### src/rtl/fft_pkg.sv
// Shared definitions for the FFT sequencer: state encoding, default
// geometry and a width helper used to size counters and indices.
package fft_pkg;

  typedef enum logic [1:0] {
    ST_IDLE = 2'd0,
    ST_LOAD = 2'd1,
    ST_WAIT = 2'd2,
    ST_DONE = 2'd3
  } fft_state_e;

  localparam int FFT_N_BLOCKS_DEFAULT       = 4;
  localparam int FFT_TIMEOUT_CYCLES_DEFAULT = 16;

  // Bits needed to index 'value' items; never narrower than one bit so
  // that degenerate configurations still produce a legal vector.
  function automatic int fft_width(input int value);
    int w;
    w = $clog2(value);
    if (w < 1) begin
      w = 1;
    end else begin
      w = w;
    end
    return w;
  endfunction

endpackage

### src/rtl/fft_seq_timeout_cnt.sv
// Loadable saturating up-counter with synchronous clear, count enable and
// a terminal-count flag. Used to time how long the sequencer waits for the
// datapath completion flag.
module fft_seq_timeout_cnt #(
  parameter int W       = 5,
  parameter int MAX_VAL = 16,
  parameter int TC_VAL  = 15
) (
  input  logic         clk,
  input  logic         reset_n,
  input  logic         clear,
  input  logic         load,
  input  logic [W-1:0] load_val,
  input  logic         en,
  output logic         tc
);

  localparam logic [W-1:0] MAX_L = W'(MAX_VAL);
  localparam logic [W-1:0] TC_L  = W'(TC_VAL);

  logic [W-1:0] count_r;

  // Count register: clear beats load beats increment; holds at MAX_L.
  always_ff @(posedge clk or negedge reset_n) begin
    if (!reset_n) begin
      count_r <= '0;
    end else if (clear) begin
      count_r <= '0;
    end else if (load) begin
      count_r <= load_val;
    end else if (en && (count_r != MAX_L)) begin
      count_r <= count_r + W'(1);
    end else begin
      count_r <= count_r;
    end
  end

  assign tc = (count_r == TC_L);

endmodule

### src/rtl/fft_seq_ctrl.sv
// FFT load/complete sequencer. Steps N_BLOCKS one-hot load enables with a
// data_valid strobe, waits for the datapath completion flag and pulses done.
// Adds busy, abort, a completion timeout with sticky error, and block index.
// Optional build macro FFT_SEQ_CTRL_BACK2BACK_EN lets a start seen during
// DONE go straight to LOAD, removing the IDLE bubble between transforms.
module fft_seq_ctrl
  import fft_pkg::*;
#(
  parameter  int N_BLOCKS       = FFT_N_BLOCKS_DEFAULT,
  parameter  int TIMEOUT_CYCLES = FFT_TIMEOUT_CYCLES_DEFAULT,
  localparam int IDX_W          = fft_width(N_BLOCKS)
) (
  input  logic                clk,
  input  logic                reset_n,
  input  logic                start,
  input  logic                abort,
  input  logic                fft_done,
  output logic                data_valid,
  output logic [N_BLOCKS-1:0] enable_block,
  output logic [IDX_W-1:0]    block_idx,
  output logic                busy,
  output logic                done,
  output logic                timeout_err
);

  localparam int             CNT_W      = fft_width(TIMEOUT_CYCLES + 1);
  localparam int             TC_VAL     = (TIMEOUT_CYCLES > 0) ? (TIMEOUT_CYCLES - 1) : 0;
  localparam logic           TIMEOUT_EN = (TIMEOUT_CYCLES > 0);
  localparam logic [IDX_W-1:0] LAST_IDX = IDX_W'(N_BLOCKS - 1);

  fft_state_e            state_r;
  logic                  data_valid_r;
  logic [N_BLOCKS-1:0]   enable_block_r;
  logic [IDX_W-1:0]      block_idx_r;
  logic                  busy_r;
  logic                  done_r;
  logic                  timeout_err_r;

  logic                  cnt_clear_s;
  logic                  cnt_en_s;
  logic                  cnt_tc_s;
  logic                  timeout_fire_s;
  logic [IDX_W-1:0]      next_idx_s;

  // One-hot load enable for a given block index.
  function automatic logic [N_BLOCKS-1:0] onehot(input logic [IDX_W-1:0] idx);
    logic [N_BLOCKS-1:0] one;
    one = {{(N_BLOCKS-1){1'b0}}, 1'b1};
    return one << idx;
  endfunction

  // The wait counter only runs in WAIT and is held at zero elsewhere, so it
  // reads zero on the first WAIT cycle.
  assign cnt_clear_s    = (state_r != ST_WAIT);
  assign cnt_en_s       = (state_r == ST_WAIT);
  assign timeout_fire_s = TIMEOUT_EN & cnt_tc_s;
  assign next_idx_s     = block_idx_r + IDX_W'(1);

  fft_seq_timeout_cnt #(
    .W       (CNT_W),
    .MAX_VAL (TIMEOUT_CYCLES),
    .TC_VAL  (TC_VAL)
  ) u_timeout_cnt (
    .clk      (clk),
    .reset_n  (reset_n),
    .clear    (cnt_clear_s),
    .load     (1'b0),
    .load_val ({CNT_W{1'b0}}),
    .en       (cnt_en_s),
    .tc       (cnt_tc_s)
  );

  // Sequencer FSM with all outputs registered alongside the state.
  always_ff @(posedge clk or negedge reset_n) begin
    if (!reset_n) begin
      state_r        <= ST_IDLE;
      data_valid_r   <= 1'b0;
      enable_block_r <= '0;
      block_idx_r    <= '0;
      busy_r         <= 1'b0;
      done_r         <= 1'b0;
      timeout_err_r  <= 1'b0;
    end else if (abort) begin
      // Abort outranks start, completion and timeout; the error flag holds.
      state_r        <= ST_IDLE;
      data_valid_r   <= 1'b0;
      enable_block_r <= '0;
      block_idx_r    <= '0;
      busy_r         <= 1'b0;
      done_r         <= 1'b0;
    end else begin
      done_r <= 1'b0;
      case (state_r)
        ST_IDLE: begin
          if (start) begin
            state_r        <= ST_LOAD;
            data_valid_r   <= 1'b1;
            enable_block_r <= onehot('0);
            block_idx_r    <= '0;
            busy_r         <= 1'b1;
            timeout_err_r  <= 1'b0;
          end else begin
            state_r        <= ST_IDLE;
            data_valid_r   <= 1'b0;
            enable_block_r <= '0;
            block_idx_r    <= '0;
            busy_r         <= 1'b0;
          end
        end
        ST_LOAD: begin
          if (block_idx_r == LAST_IDX) begin
            state_r        <= ST_WAIT;
            data_valid_r   <= 1'b0;
            enable_block_r <= '0;
            block_idx_r    <= '0;
            busy_r         <= 1'b1;
          end else begin
            state_r        <= ST_LOAD;
            data_valid_r   <= 1'b1;
            enable_block_r <= onehot(next_idx_s);
            block_idx_r    <= next_idx_s;
            busy_r         <= 1'b1;
          end
        end
        ST_WAIT: begin
          if (fft_done) begin
            // Completion wins even when the timeout fires in the same cycle.
            state_r <= ST_DONE;
            done_r  <= 1'b1;
            busy_r  <= 1'b1;
          end else if (timeout_fire_s) begin
            state_r       <= ST_IDLE;
            busy_r        <= 1'b0;
            timeout_err_r <= 1'b1;
          end else begin
            state_r <= ST_WAIT;
            busy_r  <= 1'b1;
          end
        end
        ST_DONE: begin
`ifdef FFT_SEQ_CTRL_BACK2BACK_EN
          if (start) begin
            state_r        <= ST_LOAD;
            data_valid_r   <= 1'b1;
            enable_block_r <= onehot('0);
            block_idx_r    <= '0;
            busy_r         <= 1'b1;
            timeout_err_r  <= 1'b0;
          end else begin
            state_r <= ST_IDLE;
            busy_r  <= 1'b0;
          end
`else
          state_r <= ST_IDLE;
          busy_r  <= 1'b0;
`endif
        end
        default: begin
          state_r        <= ST_IDLE;
          data_valid_r   <= 1'b0;
          enable_block_r <= '0;
          block_idx_r    <= '0;
          busy_r         <= 1'b0;
        end
      endcase
    end
  end

  assign data_valid   = data_valid_r;
  assign enable_block = enable_block_r;
  assign block_idx    = block_idx_r;
  assign busy         = busy_r;
  assign done         = done_r;
  assign timeout_err  = timeout_err_r;

endmodule

### config.mk
export PLATFORM = ihp-sg13g2
export DESIGN_NAME = fft_seq_ctrl
export DESIGN_NICKNAME = d
export VERILOG_FILES = /design/src/rtl/fft_pkg.sv /design/src/rtl/fft_seq_timeout_cnt.sv /design/src/rtl/fft_seq_ctrl.sv
export SDC_FILE = /design/constraint.sdc
export NUM_CORES = 1
export LEC_CHECK = 0
export ABC_AREA = 1
export BUFFER_PORTS_ARGS = -buffer_cell sg13g2_buf_2
export CORE_AREA = 20 20 83 86
export DETAILED_ROUTE_END_ITERATION = 12
export DIE_AREA = 0 0 103 106
export GPL_TIMING_DRIVEN = 0
export HOLD_SLACK_MARGIN = 0.05
export PLACE_DENSITY = 0.67
export SYNTH_ARGS = -nofsm -noshare
export SYNTH_HDL_FRONTEND = slang
export SYNTH_HIERARCHICAL = 1
export SYNTH_SLANG_ARGS = --single-unit
### constraint.sdc
create_clock -name clk -period 1.09 [get_ports clk]
set_clock_uncertainty 0.05 [all_clocks]
set_input_delay 0.109 -clock clk [delete_from_list [all_inputs] [get_ports clk]]
set_output_delay 0.109 -clock clk [all_outputs]
set_load 0.02 [all_outputs]
==> Yosys cells after proc, flatten, opt, wreduce, memory -nomap -nowiden <==
Index checks and enable logic that the tools add are counted.
{ "word_totals": {"ff_bits": 17, "input_bits": 5, "output_inout_bits": 10, "word_cells": 58} }
{ "classes": {"addsub": 2, "eq_ne": 10, "shift": 1, "muxes": 30, "n_bitwise": 1, "n_reduce_logical": 6} }
{ "ops": {"columns": ["op", "count"], "rows": [
  ["2-to-1 mux 1 bit", 14],
  ["2-to-1 mux 2 bit", 6],
  ["2-to-1 mux 5 bit", 2],
  ["2-to-1 mux 4 bit", 2],
  ["!= test 2 bit (second input constant)", 4],
  ["case mux 2 bit (4 select lines)", 1],
  ["case mux 4 bit (2 select lines)", 1],
  ["equality test 2 bit (second input constant)", 3],
  ["adder 5 x 1 -> 5 bit (second input constant)", 1],
  ["equality test 5 x 4 -> 1 bit (second input constant)", 1],
  ["!= test 5 bit (second input constant)", 1],
  ["AND reduction 5 bit", 1],
  ["case mux 1 bit (2 select lines)", 2],
  ["case mux 1 bit (4 select lines)", 1],
  ["case mux 2 bit (2 select lines)", 1],
  ["nonzero test 2 bit", 2],
  ["left shift 1 x 2 -> 4 bit (first input constant)", 1],
  ["nonzero test 3 bit", 1],
  ["adder 2 x 1 -> 2 bit (second input constant)", 1],
  ["equality test 2 x 1 -> 1 bit (second input constant)", 1],
  ["logical NOT 2 bit", 1],
  ["logical AND 1 bit", 1],
  ["inverter 1 bit", 1]
]} }

==> Logic depth before layout (Yosys ltp) <==
{ "depth": {"depth_word": 5, "depth_mapped": 9, "mapped_depth_nobuf": 9} }

==> Modules after synthesis <==
The synthesis kept the hierarchy.
{ "by_module_without_submodules": {"columns": ["module", "instances", "cells_each", "area_each_um2", "seq_area_each_um2"], "rows": [
  ["fft_seq_ctrl", 1, 64, 1010.6, 587.9],
  ["fft_seq_timeout_cnt", 1, 52, 649.6, 244.9]
]} }

==> Worst setup path before layout <==
OpenSTA, ideal clock, no wires.
{ "synth_timing": {"kind": "register to register", "from": "register state_r[1]", "to": "register u_timeout_cnt.count_r[1]", "setup_ns": 0.126, "arrival_time_ns": 0.734, "t_required_ns": 0.914, "setup_slack_ns": 0.180, "path_stages_with_launch": 8, "path_buffers": 0, "synth_period_minus_slack_ns": 0.910, "path_cell_list": "dfrbpq_1 inv_4 nor2_2 inv_1 inv_1 o21ai_1 a21o_1 o21ai_1"} }
{ "synth_between": {"elab_chain_cells": 3, "word_cells_on_any_way": 5, "classes_between": "2 x eq/ne; 1 x mux; 2 x reduce/logical"} }
{ "synth_rtl": {"columns": ["item", "line", "rtl"], "rows": [
  ["start, declared", "fft_seq_ctrl.sv:31", "fft_state_e state_r;"],
  ["start signal, assigned", "fft_seq_ctrl.sv:76", "state_r <= ST_IDLE;"],
  ["start signal, assigned", "fft_seq_ctrl.sv:85", "state_r <= ST_IDLE;"],
  ["start signal, assigned", "fft_seq_ctrl.sv:96", "state_r <= ST_LOAD;"],
  ["equality test 2 bit", "fft_seq_ctrl.sv:55", "assign cnt_en_s = (state_r == ST_WAIT);"],
  ["named net cnt_en_s", "fft_seq_ctrl.sv:40", "logic cnt_en_s;"],
  ["logical AND 1 bit", "fft_seq_timeout_cnt.sv:31", "end else if (en && (count_r != MAX_L)) begin"],
  ["nonzero test 2 bit (no source line)", null, null],
  ["end signal, assigned", "fft_seq_timeout_cnt.sv:30", "count_r <= load_val;"],
  ["end signal, assigned", "fft_seq_timeout_cnt.sv:32", "count_r <= count_r + W'(1);"],
  ["end signal, assigned", "fft_seq_timeout_cnt.sv:34", "count_r <= count_r;"],
  ["end, declared", "fft_seq_timeout_cnt.sv:21", "logic [W-1:0] count_r;"]
]} }
The timed path passes the listed nets, and every way through them passes these cells.
A chain may end at the register's enable or synchronous reset.

==> Worst setup path after layout <==
{ "layout_timing": {"from": "register u_timeout_cnt.count_r[2]", "to": "register timeout_err_r (netlist: timeout_err)"} }
{ "layout_between": {"elab_chain_cells": 3} }
{ "layout_rtl": {"columns": ["item", "line", "rtl"], "rows": [
  ["equality test 5 x 4 -> 1 bit", "fft_seq_timeout_cnt.sv:38", "assign tc = (count_r == TC_L);"],
  ["named net cnt_tc_s", "fft_seq_ctrl.sv:41", "logic cnt_tc_s;"],
  ["!= test 2 bit (no source line)", null, null],
  ["AND reduction 5 bit (no source line)", null, null],
  ["end signal, assigned", "fft_seq_ctrl.sv:82", "timeout_err_r <= 1'b0;"],
  ["end signal, assigned", "fft_seq_ctrl.sv:101", "timeout_err_r <= 1'b0;"],
  ["end signal, assigned", "fft_seq_ctrl.sv:134", "timeout_err_r <= 1'b1;"],
  ["end, declared", "fft_seq_ctrl.sv:37", "logic timeout_err_r;"]
]} }
The timed path passes the listed nets, and every way through them passes these cells.

==> metrics.yaml <==
layout:
  nFillCells: 228
  design.final.nets: 156
  areaGrowthSynthToFinish_pct: 18.8
  diodes: 0
  final_cell_mix: "nand2_1 (22), inv_1 (19), buf_2 (19)"
  final_layout_size_suffix_gt1_frac: 0.237
  multi_input_gate_area_in_the_final_layout_um2: 693
  final_common_cell: "nand2_1"
  register_area_um2: 836
routing:
  firstDrtPassIters: 4
  drt-vias-per-instance: 5.18
  ant_nets: 0
  route.detailed.drc: 0
  wire_per_inst_um: 18.6
  route.final.wire_length_mm: 2.83
  num_vias: 788
  first_iter_violations: 36
place:
  numPortBuffers: 14
  detailedPlacementHpwl_mm: 2.24
  place_congestion: 0.463
sta:
  tns_ps: 0
  period_utilization_post_route: 0.913
  slew_headroom: 0.908
  drv_fanout: 0
  timing.final.max_slew_violations: 0
  clock.fmax_ghz: 1.00
  finalHoldViolations: 0
  grt_setup_unrepaired: "no"
  hold-worst-slack_ps: 74.0
  finalWorstPathRequiredPeriod_ps: 995
  transition_time_at_the_pin_with_the_least_slew_margin_ps: 231
  report.final.setup_viol: 0
floorplanning:
  n_tap_cell: 0
  die_ht_um: 106
  number_of_ports_placed_on_the_die_boundary: 15
  rows: 16
  die_width_um: 103
  initial_utilization: 0.440
  die_area_um2: 10900
  floorplan.core_area_um2: 3770
synth:
  yosys_cell_types: 19
  post_synth.cell_area_avg_um2: 14.3
  synth-warning-count: 4
  synthesis.area_um2: 1660
  synth_seq_cells: 17
  netlist_instances: 116
  seq_total_area_yosys: 0.502
worst_setup_path:
  critical_path.max_stage_delay_ps: 220
  worst_r2r_endpoint: "timeout_err"
  startpoint_type: "flip-flop"
  maximum_fanout_encountered_on_the_critical_timing_path: 3
  timing.critical_path.required_ps: 1110
  timing.critical_path.mode_cell: "nand2_1"
  timing_worst_setup_path_type: "reg2reg"
  rr_startpoint: "u_timeout_cnt/count_r[2]"
  critical_path.cell_chain: "inv_1 -> nor2_2 -> nand3_1 -> inv_1 -> nand2b_1 -> nand2_2 -> nand2_1 -> nand2_1 -> nand2_1"
  worst_setup_path_startpoint: "u_timeout_cnt/count_r[2]"
  timing.reg2reg.worst_path_depth: 9
  timing.reg2reg.setup_slack_ps: 90
  kind_of_end_point_of_the_critical_path: "flip-flop"
  critPathCapture: "timeout_err"
  crit_arrival_ps: 1020
  slowest_cp_cell: "dfrbpq_1"
cts:
  root_buffer: "buf_2"
  clock_tree.htree_level_count: 2
  cts_num_sinks: 17
  clkSlewWorstSetupHoldPaths_ps: 60
  cts_made_buffers: 5
  clock_latency_ps: 190
  cts_tree: "done"
  cts_buffer_depth: 2
global_routing:
  gr-usage-metal4: 0
  grt_max_degree: 10
  first_global_vias: 769
  antenna_found_initial: 0
  grt_use_metal2: 0.113
  grt_overflow: 0
  first_pass_grt_wire_length_mm: 4.64
  busiest_layer: "Metal2"
  track_usage: 0.0391
  grt.metal3_usage: 0.0530
status:
  run_status: "complete, no violations"
power:
  clock_power_share: 0.182
  proportion_of_total_power_due_to_net_switching: 0.195
  power_per_cell_area_nw_per_um2: 667
  ir_worst_vdd_mv: 8.56
  logic_gate_share_of_total_power: 0.114
  p_sw_uw: 256
  seqPwrFrac: 0.704
  leakage_nw: 119
  cell_internal_pwr_mw: 1.06
  post-layout-total-power_mw: 1.31
run:
  cap_viol_max_count: 0
hold_path:
  hp-class: "in2async"
[worst min path at each step]
stage	cells after the start	end	startpoint
final	1	enable_block[3]	reset_n
after global routing	1	enable_block[3]	reset_n
after CTS	1	state_r[1]	reset_n
after detailed placement	2	enable_block[2]	enable_block[2]
after global placement	2	timeout_err	timeout_err
after floorplan	0	block_idx[0]	reset_n
[what timing repair did]
item	4_1_cts	5_1_grt
hold endpoints to repair	1	1
hold buffers	1	1
setup buffers	0	3
endpoints found under the setup margin	0	6
resized for setup	0	2
[sequential cells by signal, summed over array words and instances, names as in the netlist]
name	cells
enable_block	4
done	1
state_r	2
u_timeout_cnt/count_r	5
block_idx	2
timeout_err	1
busy	1
data_valid	1
[power groups by stage]
stage                     combinational, mW  sequential (mW)  clock, mW
after CTS                             0.150            0.926      0.247
after global placement                0.141            0.937          0
after global routing                  0.168            0.929      0.273
after detailed placement              0.147            0.939          0
final                                 0.150            0.926      0.239
after floorplan                      0.0615            0.959          0
[worst max-delay path: cells and delay by family, from the launching register on]
| family | cells | cell delay (ps) |
|---|---|---|
| flip-flops | 1 | 220 |
| AND/OR/NAND/NOR | 7 | 480 |
| buffers and inverters | 2 | 130 |
[per-stage QoR]
| step | utilization | area (µm²) | setup slack, ps | cells |
|---|---|---|---|---|
| after floorplan | - | 1710 | 180 | 123 |
| after global placement | 0.487 | 1840 | 89.9 | 137 |
| after detailed placement | 0.491 | 1850 | 60.1 | 139 |
| after CTS | 0.512 | 1930 | 28.3 | 148 |
| after global routing | 0.523 | 1970 | 3.97 | 152 |
| final | 0.523 | 1970 | 94.8 | 152 |
[logic make-up (layout without fill, tap and decap cells)]
logic type      after synthesis  after routing  share of synthesized area
simple gates                 61             61                      0.321
buf+inv                      20             49                     0.0765
compound gates               17             17                     0.0962
flops                        17             17                      0.502
other cells                   1              8                    0.00437
[synth_stat cells]
library cell | instances | area share
nor2b_1 | 1 | 0.0055
nor3_1 | 1 | 0.0055
inv_4 | 3 | 0.020
inv_2 | 1 | 0.0044
nand3b_1 | 1 | 0.0077
a22oi_1 | 1 | 0.0065
a21oi_1 | 3 | 0.016
dfrbpq_1 | 17 | 0.50
nor2_1 | 5 | 0.022
nand2_1 | 22 | 0.096
nor3_2 | 1 | 0.0098
o21ai_1 | 12 | 0.066
inv_1 | 16 | 0.052
a21o_1 | 1 | 0.0077
nor2_2 | 6 | 0.039
nand2_2 | 4 | 0.026
nand2b_1 | 4 | 0.022
nand3_1 | 16 | 0.087
tielo | 1 | 0.0044
[layout make-up]
| class | count | share of cell area |
|---|---|---|
| flip-flops and latches | 17 | 0.424 |
| tie cells | 8 | 0.0294 |
| clock inverters | 3 | 0.00828 |
| clock buffers | 5 | 0.0230 |
| multi-input cells | 78 | 0.351 |
| repair buffers | 21 | 0.0994 |
| inverters | 20 | 0.0644 |
[per-layer routing]
layer | vias up | wire length, µm
Metal1 | 448 | -
Metal2 | 338 | 1700
Metal3 | 2 | 1100
Metal4 | 0 | 23
Metal5 | - | 0
(Power assumes the default switching activity.)
